## config.mk

```make
export PLATFORM = ihp-sg13g2
export DESIGN_NAME = dsaddsub
export DESIGN_NICKNAME = d
export VERILOG_FILES = /design/src/rtl/bs_pkg.sv /design/src/rtl/dsadd_digit.sv /design/src/rtl/dsaddsub.sv
export SDC_FILE = /design/constraint.sdc
export NUM_CORES = 1
export LEC_CHECK = 0
export ABC_AREA = 1
export ABC_CLOCK_PERIOD_IN_PS = 800
export BUFFER_PORTS_ARGS = -buffer_cell sg13g2_buf_2
export CELL_PAD_IN_SITES_DETAIL_PLACEMENT = 1
export CELL_PAD_IN_SITES_GLOBAL_PLACEMENT = 2
export CORE_AREA = 25 25 88 91
export DETAILED_ROUTE_END_ITERATION = 7
export DIE_AREA = 0 0 113 116
export GPL_TIMING_DRIVEN = 1
export HOLD_SLACK_MARGIN = 0.05
export MAX_ROUTING_LAYER = Metal4
export PLACE_DENSITY = 0.74
export SLEW_MARGIN = 30
export SYNTH_ARGS = -nofsm -noshare
export SYNTH_HDL_FRONTEND = slang
export SYNTH_SLANG_ARGS = --single-unit
```

## constraint.sdc

```tcl
create_clock -name clk -period 0.8 [get_ports clk]
set_input_delay 0.16 -clock clk [delete_from_list [all_inputs] [get_ports clk]]
set_output_delay 0.16 -clock clk [all_outputs]
set_load 0.005 [all_outputs]
```

## src/rtl/bs_pkg.sv

```systemverilog
// Shared definitions for the digit-serial arithmetic blocks: mode encodings,
// default geometry and a counter-width helper.
package bs_pkg;

    typedef enum logic {
        MODE_ADD = 1'b0,
        MODE_SUB = 1'b1
    } mode_e;

    localparam int DEF_DW   = 1;
    localparam int DEF_NDIG = 16;

    // A one-digit word still needs a one-bit counter so the port widths stay legal.
    function automatic int cnt_width(input int ndig);
        return (ndig > 1) ? $clog2(ndig) : 1;
    endfunction

endpackage

```

## src/rtl/dsadd_digit.sv

```systemverilog
// Combinational single-digit adder/subtractor: subtraction adds the inverted B
// digit, with the word's initial +1 supplied through cin.
module dsadd_digit
    import bs_pkg::*;
#(
    parameter int DW = DEF_DW
) (
    input  logic [DW-1:0] a,
    input  logic [DW-1:0] b,
    input  mode_e         mode,
    input  logic          cin,
    output logic [DW-1:0] s,
    output logic          c,
    output logic          c_msb_in
);

    logic [DW-1:0] b_eff;

    assign b_eff = (mode == MODE_SUB) ? ~b : b;
    assign {c, s} = {1'b0, a} + {1'b0, b_eff} + {{DW{1'b0}}, cin};

    // The carry into the top bit falls out of that bit's sum without a second adder.
    assign c_msb_in = s[DW-1] ^ a[DW-1] ^ b_eff[DW-1];

endmodule

```

## src/rtl/dsaddsub.sv

```systemverilog
// Digit-serial two's-complement adder/subtractor: words arrive LSB digit first,
// framed by isync, and the word-level carry/borrow and overflow are reported at the end.
module dsaddsub
    import bs_pkg::*;
#(
    parameter int DW   = DEF_DW,
    parameter int NDIG = DEF_NDIG
) (
    input  logic          clk,
    input  logic          reset,
    input  logic [DW-1:0] a,
    input  logic [DW-1:0] b,
    input  logic          sub,
    input  logic          isync,
    output logic [DW-1:0] q,
    output logic          osync,
    output logic          cout,
    output logic          ovf,
    output logic          ovalid,
    output logic          ferr
);

    localparam int            CW    = cnt_width(NDIG);
    localparam logic [CW-1:0] LAST  = CW'(NDIG - 1);
    localparam logic [CW-1:0] FIRST = (NDIG == 1) ? '0 : CW'(1);

    mode_e         mode;
    logic          carry;
    logic [CW-1:0] count;
    logic          active;

    mode_e         mode_eff;
    logic          cin;
    logic [DW-1:0] s;
    logic          c;
    logic          c_msb_in;
    logic          final_digit;

    // The isync digit takes its mode and carry-in straight from the inputs so a
    // new word needs no bubble after the previous one.
    assign mode_eff    = isync ? mode_e'(sub) : mode;
    assign cin         = isync ? sub : carry;
    assign final_digit = isync ? (NDIG == 1) : (active && (count == LAST));

    dsadd_digit #(
        .DW(DW)
    ) u_digit (
        .a        (a),
        .b        (b),
        .mode     (mode_eff),
        .cin      (cin),
        .s        (s),
        .c        (c),
        .c_msb_in (c_msb_in)
    );

    always_ff @(posedge clk) begin
        if (reset) begin
            q      <= '0;
            osync  <= 1'b0;
            cout   <= 1'b0;
            ovf    <= 1'b0;
            ovalid <= 1'b0;
            ferr   <= 1'b0;
            carry  <= 1'b0;
            mode   <= MODE_ADD;
            count  <= '0;
            active <= 1'b0;
        end else begin
            q      <= s;
            carry  <= c;
            osync  <= isync;
            ovalid <= final_digit;
            // An isync while a word is still open aborts it; that word never reports.
            ferr   <= isync && active;
            if (isync) begin
                mode <= mode_e'(sub);
            end
            if (final_digit) begin
                cout   <= c ^ (mode_eff == MODE_SUB);
                ovf    <= c_msb_in ^ c;
                active <= 1'b0;
                count  <= '0;
            end else if (isync) begin
                count  <= FIRST;
                active <= 1'b1;
            end else if (active) begin
                count  <= count + CW'(1);
            end
        end
    end

endmodule

```

**Yosys cells after proc, flatten, opt, wreduce, memory -nomap -nowiden**

Index checks and enable logic that the tools add are counted.

- Register bits after elaboration: 13
- Bits of input ports: 6

- $add $sub $neg: 3
- Equal/unequal tests: 1
- Muxes and demuxes: 6
- Bitwise logic cells: 5
- Reduce and logical (&&, ||, !) cells: 5

Operators with widths:

| cell | count |
|---|---|
| 2-to-1 mux 1 bit | 6 |
| adder 4 x 1 -> 4 bit, second input constant | 1 |
| equality test 4 bit, second input constant | 1 |
| XOR 1 bit | 4 |
| OR reduction 3 bit | 1 |
| adder 1 x 1 -> 2 bit | 1 |
| adder 2 x 1 -> 2 bit | 1 |
| logical AND 1 bit | 2 |
| nonzero test 2 bit | 1 |
| OR reduction 2 bit | 1 |
| NOT 1 bit | 1 |

**Logic depth before layout (Yosys ltp)**

Gate-level depths: netlist of run 1.

- Depth in word-level cells: 7
- Mapped depth: 10
- Depth with buffers taken out: 10

**Modules after synthesis**

A second synthesis of run 1 with hierarchy kept.

- Cells, all modules: 71
- Area, all modules: 1161.2 um2

By module, submodules not included:

| module | instances | cells an instance | area an instance (um2) | seq. area each (um2) |
|---|---|---|---|---|
| dsaddsub | 1 | 60 | 1052.4 | 636.9 |
| dsadd_digit | 1 | 11 | 108.9 | 0.0 |

**Worst setup path before layout of run 1**

Ideal clock, no wire load.

- Kind: register to register
- Start point: register count[0]
- End point: register count[1]
- Data arrival time: 722 ps
- Slack: -42 ps
- Stages on the path, launching flop included: 9
- Period minus slack after synthesis: 842 ps
- Cells stage by stage: dfrbpq_1 -> nand2_2 -> nor2b_2 -> and2_1 -> nand3_1 -> nand2_1 -> inv_1 -> nand2_1 -> nor3_1

- Cells in the longest elaborated chain, start to end: 4
- Elaborated cells on any way between the ends: 5
- Those cells by class: add/sub (1); eq/ne (1); mux (1); reduce/logical (2)

Ends and longest elaborated chain:

| element | RTL line | source |
|---|---|---|
| start: declaration | dsaddsub.sv:29 | `logic [CW-1:0] count;` |
| start signal: assignment | dsaddsub.sv:88 | `count <= count + CW'(1);` |
| equality test 4 bit | dsaddsub.sv:43 | `assign final_digit = isync ? (NDIG == 1) : (active && (count == LAST));` |
| logical AND 1 bit | dsaddsub.sv:43 |  |
| 2-to-1 mux 1 bit | dsaddsub.sv:43 |  |
| OR reduction 3 bit (no source line) | - |  |

Parallel ways exist; a longest one is shown, timed or not.
A chain may end at the register's enable or synchronous reset.

**Worst setup path in the final report of run 1**

- Start point: register count[0]
- End point: register ovf

- Cells in the longest elaborated chain, start to end: 3

Ends and longest elaborated chain:

| element | RTL line | source |
|---|---|---|
| equality test 4 bit | dsaddsub.sv:43 |  |
| logical AND 1 bit | dsaddsub.sv:43 |  |
| 2-to-1 mux 1 bit | dsaddsub.sv:43 |  |
| end signal: assignment | dsaddsub.sv:81 | `ovf <= c_msb_in ^ c;` |
| end: declaration | dsaddsub.sv:18 | `output logic ovf,` |

No other way between the ends.

==> results.sh, run 1 <==
export IMPL_outcome="complete, but fails checks"
export IMPL_violations="setup timing"
export IMPL_timing_setup_tns_ns=-0.893
export IMPL_hold_path_startpoint="isync"
export IMPL_drt_pass1_iter_count=4
export IMPL_initial_core_utilization_pct=26.9
export IMPL_detailed_place_hpwl_mm=1.84
export IMPL_netlist_cell_type_count=17
export IMPL_rsz_0062_raised_after_global_routing="true"
export IMPL_root_buffer_selected_by_cts="buf_2"
export IMPL_timing_setup_critical_path_class="flop to flop"
export IMPL_grt_antenna_before_repair=0
export IMPL_irDropWorstVdd_mv=3.93
export IMPL_synth_compound_area_share_pct=3.36
export IMPL_min_path_type="primary input to flop"
export IMPL_timing_rr_end="ovf"
export IMPL_netlist_area_sq_um=1080
export IMPL_power_share_switching_pct=17.1
export IMPL_rows=17
export IMPL_num_tap_cells=0
export IMPL_timing_final_ws_setup_ns=-0.128
export IMPL_routabilityCongestion=0.603
export IMPL_chipWidth_um=113
export IMPL_placement_cell_area_sq_um=1420
export IMPL_ctsHtreeMaxLevel=1
export IMPL_grt_start_max_net_pins=8
export IMPL_timing_critical_path_fanout_max=3
export IMPL_ant_nets=0
export IMPL_comb_power_share_pct=10.9
export IMPL_clock_sinks=13
export IMPL_synth_area_mux_share_pct=0
export IMPL_track_usage_pct=3.43
export IMPL_grt_pass1_wl_mm=3.59
export IMPL_report_final_setup_viol=8
export IMPL_timing_critical_path_required_ns=0.87
export IMPL_synthesis_yosys_warnings=1
export IMPL_layout_common_cells="buf_1, buf_2, tiehi"
export IMPL_total_cts_buffers=3
export IMPL_clk_pin_slew_ns=0.08
export IMPL_finalPower_uw=1260
export IMPL_layout_min_cycle_time_ns=0.928
export IMPL_synth_yosys_seq_area_share_pct=59.0
export IMPL_worstMarginPinSlew_ns=0.132
export IMPL_min_delay_path_depth=3
export IMPL_critPathSlowestCell="dfrbpq_2"
export IMPL_route_detailed_vias_per_inst=4.51
export IMPL_placeableCoreArea_sq_um=4010
export IMPL_post_route_cells_drive_above_1_share_pct=32.2
export IMPL_synthCells=67
export IMPL_yosys_register_bits=13
export IMPL_f_max_mhz=1080
export IMPL_final_max_slew_violation_count=0
export IMPL_combinational_family_with_the_most_area_after_synthesis="simple AND/OR/NAND/NOR gates"
export IMPL_postRouteWirelength_mm=2.21
export IMPL_antenna_cells=0
export IMPL_fanout_violations=0
export IMPL_finish_instance_area_sq_um=1540
export IMPL_die_area_sq_um=13100
export IMPL_vias=532
export IMPL_critPathLaunchType="flop"
export IMPL_cts_tree="built"
export IMPL_fin_worst_skew_ns=0.00256
export IMPL_switching_power_uw=215
export IMPL_worst_path_largest_cell_delay_ns=0.21
export IMPL_power_sequential_fraction_pct=72.1
export IMPL_cts_hold_buf=0
export IMPL_timing_reg2reg_setup_slack_ns=-0.13
export IMPL_whs_endpoint="count[0]"
export IMPL_syn2layout_area_growth_pct=42.5
export IMPL_cp_cell_sequence="nand2_2 > nor2b_2 > and2_1 > nand3_1 > buf_1 > nand2_2 > inv_4 > nand2_1 > nand2_1"
export IMPL_kind_of_capture_point_of_the_worst_setup_path="flop"
export IMPL_insertion_delay_ns=0.17
export IMPL_power_static_leakage_uw=0.146
export IMPL_drv_max_cap_violation_count=0
export IMPL_period_share_pct=116
export IMPL_synthSimpleGateAreaFrac_pct=31.9
export IMPL_mostFrequentLayoutCell="buf_1"
export IMPL_boundaryPins=12
export IMPL_p_clk_share_pct=17.0
export IMPL_power_report_internal_total_uw=1040
export IMPL_r2r_start="count[0]"
export IMPL_detail_route_drc_violations=0
export IMPL_max_slew_margin_pct=94.7
export IMPL_detail_route_iter0_violations=17
export IMPL_hold_viol_final=0
export IMPL_avgSynthCellArea_sq_um=16.1
export IMPL_pwr_density_cell_nw_per_um2=817
export IMPL_reg2regPathDepth=9
export IMPL_nets=125
export IMPL_globalRoute_totalOverflow=0
export IMPL_grt_pass1_vias=603
export IMPL_die_h_um=116
export IMPL_post_synth_xor_area_fraction_pct=1.34
export IMPL_data_arrival_critical_path_ns=1.00
export IMPL_clockBufferDepth=2
export IMPL_place_port_buffers=11
export IMPL_drt_wirelength_per_cell_um=18.7
==> cells in the mapped netlist <==
master | n | area [sq um]
nor2b_2 | 1 | 12.7
nor3_1 | 3 | 27.2
nand4_1 | 1 | 10.9
nand2b_1 | 3 | 27.2
inv_2 | 1 | 7.26
tiehi | 1 | 7.26
and2_1 | 1 | 9.07
xnor2_1 | 1 | 14.5
dfrbpq_1 | 13 | 637
nor2_2 | 1 | 10.9
and3_1 | 1 | 12.7
nand2_2 | 2 | 21.8
nand2_1 | 17 | 123
inv_1 | 6 | 32.7
nor2_1 | 6 | 43.5
a21oi_1 | 4 | 36.3
nand3_1 | 5 | 45.4
==> worst max-delay path by stage <==
stage                     startpoint        to  slack, ns
after global routing        count[0]  count[2]      -0.21
after detailed placement       isync      cout      -0.21
after global placement         isync       ovf      -0.12
after floorplan             count[0]      cout      -0.03
after CTS                     active      cout      -0.13
final                       count[0]       ovf      -0.13
==> layer usage <==
metal   wire (um)  vias up  track usage, %
Metal1          -      312               -
Metal2       1250      210            6.47
Metal3        894       10            3.75
Metal4         62        0               0
Metal5          0        -               -
==> cell families after synthesis <==
family	Yosys count
AND/OR/NAND/NOR	41
AO/OA/AOI/OAI	4
buffers and inverters	7
XOR/XNOR	1
flip-flops	13
other	1
==> stage by stage <==
stage	utilization (%)	hold slack, ns	std cells	worst slack [ns]
final	38.4	0.173	118	-0.128
after global routing	38.4	0.172	118	-0.206
after CTS	37.4	0.169	116	-0.134
after detailed placement	35.5	0.294	110	-0.206
after global placement	35.5	0.290	110	-0.120
after floorplan	-	0.213	79	-0.0307
==> power groups by stage <==
stage               Clock [uW]  Sequential [uW]  Combinational (uW)
finish                     214              906                 136
global placement             0              922                 116
CTS                        223              902                 130
global route               255              904                 154
detailed placement           0              922                 121
floorplan                    0              922                61.5
==> registers in the layout, summed over array words and instances (netlist names) <==
signal,count
mode,1
osync,1
q,1
count,4
active,1
carry,1
ovalid,1
ferr,1
ovf,1
cout,1
==> worst max-delay path: cells and delay by family, from the launching register on <==
kind	cells	cell delay [ns]
buf+inv	2	0.15
flops	1	0.21
simple gates	7	0.47
==> layout make-up <==
cell class / instances / area [sq um]
Inverter: 7 / 47.2
Multi-Input combinational cell: 46 / 445
Clock inverter: 1 / 5.44
Clock buffer: 3 / 27.2
Fill cell: 315 / 2470
Timing Repair Buffer: 35 / 278
Tie cell: 13 / 94.3
Sequential cell: 13 / 642
==> what timing repair did <==
action / in CTS / in global routing
setup buffers: 2 / 2
gates resized for setup: 7 / 9
pin swaps: 3 / 7
setup endpoints to repair: 10 / 10
(Power assumes the default switching activity.)
==> run 2, diff against run 1 <==
--- a/config.mk
+++ b/config.mk
@@ -8,3 +8,3 @@
 export ABC_AREA = 1
-export ABC_CLOCK_PERIOD_IN_PS = 800
+export ABC_CLOCK_PERIOD_IN_PS = 1190
 export BUFFER_PORTS_ARGS = -buffer_cell sg13g2_buf_2
@@ -18,3 +18,3 @@
 export MAX_ROUTING_LAYER = Metal4
-export PLACE_DENSITY = 0.74
+export PLACE_DENSITY = 0.72
 export SLEW_MARGIN = 30
==> constraint.sdc (replaced) <==
create_clock -name clk -period 1.19 [get_ports clk]
set_input_delay 0.0595 -clock clk [delete_from_list [all_inputs] [get_ports clk]]
set_output_delay 0.0595 -clock clk [all_outputs]
set_load 0.005 [all_outputs]
==> run 2 against run 1 <==
Compared with the run above: the flow now finishes without violations; die area stayed put; worst setup slack gained 0.35 ns; combinational power down 53%; core utilization decreased by 5.6 points; flip-flop and latch count unchanged; count of clock-buffer cells in the layout unchanged; power shrank 35%; sequential share of layout area is 6.7 points higher; clock skew rose by 0.0017 ns; largest power group unchanged; worst hold slack lost 0.11 ns; via count down 17%.
==> results.sh, run 2 (same netlist as run 1, synthesis figures left out) <==
export IMPL_outcome="completed"
export IMPL_power_share_switching_pct=16.2
export IMPL_clk_pin_slew_ns=0.08
export IMPL_power_sequential_fraction_pct=74.5
export IMPL_drt_wirelength_per_cell_um=19.3
export IMPL_max_slew_margin_pct=95.7
export IMPL_rows=17
export IMPL_chipWidth_um=113
export IMPL_final_seq_area_sq_um=637
export IMPL_layout_min_cycle_time_ns=0.971
export IMPL_grt_pass1_wl_mm=3.05
export IMPL_multiInputGateArea_sq_um=396
export IMPL_vias=439
export IMPL_timing_critical_path_fanout_max=3
export IMPL_post_cts_setup_buffer_count=0
export IMPL_track_usage_pct=3.00
export IMPL_detail_route_iter0_violations=24
export IMPL_r2r_start="active"
export IMPL_drv_max_cap_violation_count=0
export IMPL_data_arrival_critical_path_ns=1.04
export IMPL_die_h_um=116
export IMPL_min_path_type="primary input to flop"
export IMPL_worst_path_largest_cell_delay_ns=0.22
export IMPL_hold_path_startpoint="isync"
export IMPL_cts_hold_buf=1
export IMPL_fillers=303
export IMPL_power_report_internal_total_uw=683
export IMPL_f_max_mhz=1030
export IMPL_postRouteWirelength_mm=1.83
export IMPL_grt_start_max_net_pins=8
export IMPL_die_area_sq_um=13100
export IMPL_comb_power_share_pct=7.9
export IMPL_grt_antenna_before_repair=0
export IMPL_num_tap_cells=0
export IMPL_fanout_violations=0
export IMPL_globalRoute_totalOverflow=0
export IMPL_hold_viol_final=0
export IMPL_ctsHtreeMaxLevel=1
export IMPL_worstMarginPinSlew_ns=0.108
export IMPL_critPathSlowestCell="dfrbpq_1"
export IMPL_grt_pass1_vias=512
export IMPL_nets=102
export IMPL_timing_setup_tns_ns=0
export IMPL_switching_power_uw=132
export IMPL_clockBufferDepth=2
export IMPL_insertion_delay_ns=0.18
export IMPL_layout_common_cells="nand2_1, buf_2, dfrbpq_1, tiehi, inv_1"
export IMPL_p_clk_share_pct=17.6
export IMPL_period_share_pct=81.6
export IMPL_pwr_density_cell_nw_per_um2=620
export IMPL_antenna_cells=0
export IMPL_cts_resized=0
export IMPL_boundaryPins=12
export IMPL_irDropWorstVdd_mv=2.38
export IMPL_place_port_buffers=11
export IMPL_final_max_slew_violation_count=0
export IMPL_placeableCoreArea_sq_um=4010
export IMPL_kind_of_capture_point_of_the_worst_setup_path="flop"
export IMPL_routabilityCongestion=0.604
export IMPL_max_flop_register="count"
export IMPL_timing_setup_critical_path_class="flop to flop"
export IMPL_timing_critical_path_required_ns=1.26
export IMPL_fin_worst_skew_ns=0.00422
export IMPL_root_buffer_selected_by_cts="buf_2"
export IMPL_detail_route_drc_violations=0
export IMPL_post_route_cells_drive_above_1_share_pct=20.0
export IMPL_total_cts_buffers=3
export IMPL_mostFrequentLayoutCell="nand2_1"
export IMPL_syn2layout_area_growth_pct=21.8
export IMPL_clock_sinks=13
export IMPL_cts_tree="built"
export IMPL_power_static_leakage_uw=0.164
export IMPL_cp_cell_sequence="nand2_2 > nor2b_2 > and2_1 > nand3_1 > nand2_1 > inv_1 > nand2_1 > nor3_1"
export IMPL_initial_core_utilization_pct=26.9
export IMPL_drt_pass1_iter_count=3
export IMPL_route_detailed_vias_per_inst=4.62
export IMPL_max_reg_flops=4
export IMPL_path_common_cell="nand2_1"
export IMPL_report_final_setup_viol=0
export IMPL_rsz_0062_raised_after_global_routing="false"
export IMPL_ant_nets=0
export IMPL_worst_setup_path_startpoint="active"
export IMPL_detailed_place_hpwl_mm=1.56
export IMPL_finalCoreUtilization_pct=32.8
export IMPL_critPathLaunchType="flop"
==> run 2: changes by cell type in the layout (fill, tap and decap cells not counted), moves of 3 or more <==
cell	change
buf_1	-22
dfrbpq_1	+3
dfrbpq_2	-3
nand2_1	+9
nand2_2	-9
==> run 2: power groups by stage <==
stage / clock network [uW] / registers [uW] / logic [uW]
after global placement: 0 / 620 / 61.5
after floorplan: 0 / 619 / 40.3
after global routing: 170 / 606 / 75.2
after CTS: 155 / 606 / 65.2
after detailed placement: 0 / 620 / 63.2
final: 143 / 607 / 64.3
==> run 2: final timing paths <==
kind	slack (ns)	depth (start not counted)	endpoint
min	0.07	3	count[0]
max	0.22	8	count[1]
max reg2reg	0.22	8	count[1]
min reg2reg	0.31	2	ovf
==> run 2: layout make-up <==
class                   count  area share, %
multi-input cells          46           30.1
repair buffers             12           8.83
clock inverters             1          0.414
inverters                   7           3.03
tie cells                  13           7.17
clock buffers               3           2.07
flip-flops and latches     13           48.4
==> run 2: through the flow <==
| step | setup WS [ns] | power (uW) | instances | area, sq um | hold slack (ns) |
|---|---|---|---|---|---|
| 6_report | 0.219 | 815 | 95 | 1320 | 0.0672 |
| 2_1_floorplan | 0.348 | 660 | 79 | 1170 | 0.112 |
| 3_5_place_dp | 0.226 | 683 | 90 | 1270 | 0.243 |
| 3_3_place_gp | 0.243 | 681 | 90 | 1270 | 0.241 |
| 5_1_grt | 0.0896 | 851 | 95 | 1320 | 0.0634 |
| 4_1_cts | 0.198 | 827 | 95 | 1320 | 0.0578 |
==> run 2: layer usage <==
layer   up-vias  GRT usage [%]  wire [um]  part of all wire, %
Metal5        -              -          0                    0
Metal4        0              0          0                    0
Metal3        0           3.64        839                   46
Metal2      175           5.20        992                   54
Metal1      264              -          -                    -
==> run 2: critical path: cells and delay by family (launching register included) <==
family / cells / cell delay (ns)
flops: 1 / 0.22
simple gates: 7 / 0.56
buf+inv: 1 / 0.06
==> run 3, diff against run 2 <==
- ABC_CLOCK_PERIOD_IN_PS: 1190 -> 850
- PLACE_DENSITY: 0.72 -> 0.74
- clock period: 1.19 -> 0.85 ns (I/O delays scaled with it)
==> run 3 against run 2 <==
Compared with the run above: cell count is 15% higher; clock skew is 0.0016 ns lower; largest cell class unchanged; highest routed layer is now Metal4; power is 44% higher; sequential power is 40% higher; the flow now finishes with violations (setup timing); die area stayed put; sequential share of layout area is 5.1 points lower; flip-flop and latch count stayed put; critical endpoint is now active; via count is 14% higher; fmax is 8.0% higher; combinational power is 76% higher; count of clock-buffer cells in the layout stayed put.
==> results.sh, run 3 (same netlist as run 1, synthesis figures left out) <==
export IMPL_finish_instance_area_sq_um=1480
export IMPL_max_reg_flops=4
export IMPL_layout_min_cycle_time_ns=0.899
export IMPL_die_area_sq_um=13100
export IMPL_path_depth=8
export IMPL_detail_route_iter0_violations=11
export IMPL_placed_cells=99
export IMPL_finalNonFillerCells=109
export IMPL_violations="setup timing"
export IMPL_timing_setup_critical_path_class="flop to flop"
export IMPL_rows=17
export IMPL_ctsHtreeMaxLevel=1
export IMPL_irDropWorstVdd_mv=6.48
export IMPL_critPathLaunchType="flop"
export IMPL_boundaryPins=12
export IMPL_insertion_delay_ns=0.18
export IMPL_gr_usage_metal2_pct=6.12
export IMPL_initial_core_utilization_pct=26.9
export IMPL_r2r_start="active"
export IMPL_grt_util_metal3_pct=3.98
export IMPL_cp_cell_sequence="nand2_2 > nor2b_2 > and2_1 > nand3_1 > buf_1 > nand2_2 > buf_2 > a21oi_2"
export IMPL_period_share_pct=106
export IMPL_timing_critical_path_required_ns=0.92
export IMPL_routabilityCongestion=0.610
export IMPL_post_route_cells_drive_above_1_share_pct=30.3
export IMPL_timing_final_ws_setup_ns=-0.0491
export IMPL_max_flop_register="count"
export IMPL_nets=116
export IMPL_cts_tree="built"
export IMPL_placement_cell_area_sq_um=1330
export IMPL_grt_start_max_net_pins=8
export IMPL_timing_rr_end="active"
export IMPL_grt_pass1_vias=563
export IMPL_detailed_place_hpwl_mm=1.71
export IMPL_critical_path_top_delay_family="simple AND/OR/NAND/NOR gates"
export IMPL_ant_nets=0
export IMPL_fanout_violations=0
export IMPL_finalCoreUtilization_pct=36.9
export IMPL_num_tap_cells=0
export IMPL_root_buffer_selected_by_cts="buf_2"
export IMPL_clk_pin_slew_ns=0.08
export IMPL_track_usage_pct=3.41
export IMPL_final_max_slew_violation_count=0
export IMPL_mostFrequentLayoutCell="buf_2"
export IMPL_grt_metal4_usage_pct=0
export IMPL_data_arrival_critical_path_ns=0.97
export IMPL_place_ws_ns=-0.0306
export IMPL_fillers=307
export IMPL_drt_pass1_iter_count=3
export IMPL_placeableCoreArea_sq_um=4010
export IMPL_grt_pass1_wl_mm=3.43
export IMPL_detail_route_wirelength_metal2_mm=1.21
export IMPL_antenna_cells=0
export IMPL_f_max_mhz=1110
export IMPL_detail_route_drc_violations=0
export IMPL_final_seq_area_sq_um=640
export IMPL_kind_of_capture_point_of_the_worst_setup_path="flop"
export IMPL_total_cts_buffers=3
export IMPL_timing_critical_path_fanout_max=2
export IMPL_route_metal4_wl_um=8
export IMPL_worstMarginPinSlew_ns=0.128
export IMPL_chipWidth_um=113
export IMPL_clockBufferDepth=2
export IMPL_vias=502
export IMPL_dr_wl_metal3_um=936
export IMPL_die_h_um=116
export IMPL_setup_worst_path_end="active"
export IMPL_crit_buf_inv=2
export IMPL_outcome="complete, but fails checks"
export IMPL_syn2layout_area_growth_pct=37.0
export IMPL_gr_max_usage_layer="Metal2"
export IMPL_hold_viol_final=0
export IMPL_timing_reg2reg_setup_slack_ns=-0.05
export IMPL_drt_wirelength_per_cell_um=19.7
export IMPL_drv_max_cap_violation_count=0
export IMPL_place_port_buffers=11
export IMPL_fin_worst_skew_ns=0.00265
export IMPL_worst_setup_path_startpoint="active"
export IMPL_worst_path_largest_cell_delay_ns=0.21
export IMPL_route_detailed_vias_per_inst=4.61
export IMPL_power_static_leakage_uw=0.152
export IMPL_path_common_cell="nand2_2"
export IMPL_clock_sinks=13
export IMPL_report_final_setup_viol=7
export IMPL_multiInputGateArea_sq_um=437
export IMPL_finalPower_uw=1170
export IMPL_min_path_type="primary input to flop"
export IMPL_postRouteWirelength_mm=2.15
export IMPL_layout_common_cells="buf_2, tiehi, buf_1"
export IMPL_critPathSlowestCell="dfrbpq_2"
export IMPL_rsz_0062_raised_after_global_routing="true"
export IMPL_grt_antenna_before_repair=0
export IMPL_max_slew_margin_pct=94.9
export IMPL_globalRoute_totalOverflow=0
export IMPL_pwr_density_cell_nw_per_um2=791
export IMPL_reg2regPathDepth=8
==> run 3: cell types whose count changed in the layout (fill, tap and decap cells not counted), sizes merged <==
| cell | delta |
|---|---|
| buf | +13 |
| dlygate4sd3 | +1 |
==> run 3: tightest hold or removal path: cells and delay by family <==
| kind | cells | cell delay, ns |
|---|---|---|
| AOI/OAI and AO/OA | 1 | 0.07 |
| buffers and inverters | 1 | 0.07 |
| and+or+nand+nor | 1 | 0.07 |
==> run 3: where the power goes <==
group,total (uW),switching [uW],internal [uW]
sequential,852,5.11,846
combinational,113,63.8,49.4
clock,206,131,74.7
total,1170,200,970
==> run 3: worst min path at each step <==
stage,startpoint,end,slack [ns],cells past startpoint
6_report,a,carry,0.11,3
5_1_grt,a,carry,0.11,3
4_1_cts,a,carry,0.09,3
3_5_place_dp,reset,carry,0.23,2
3_3_place_gp,reset,osync,0.23,2
2_1_floorplan,reset,carry,0.1,1
==> run 3: layout make-up <==
type / instances / area share (%)
clock buffers: 3 / 1.84
clock inverters: 1 / 0.368
inverters: 7 / 3.07
multi-input cells: 46 / 29.6
flip-flops and latches: 13 / 43.3
tie cells: 13 / 6.38
repair buffers: 26 / 15.5
==> run 3: repair_timing <==
action,in CTS,in global routing
setup buffers,3,1
pin swaps,4,6
gates resized for setup,7,8
hold buffers,2,0
setup endpoints to repair,6,10
hold endpoints to repair,5,0
==> run 3: metal layers <==
metal	up-vias	part of all wire, %
Metal5	-	0
Metal4	0	0.37
Metal3	2	43
Metal2	208	56
Metal1	292	-
==> run 3: through the flow <==
step                TNS [ns]  hold slack (ns)
floorplan                  0           0.0952
global placement           0            0.228
detailed placement    -0.122            0.232
CTS                   -0.133           0.0943
global route          -0.988            0.106
finish                -0.274            0.105
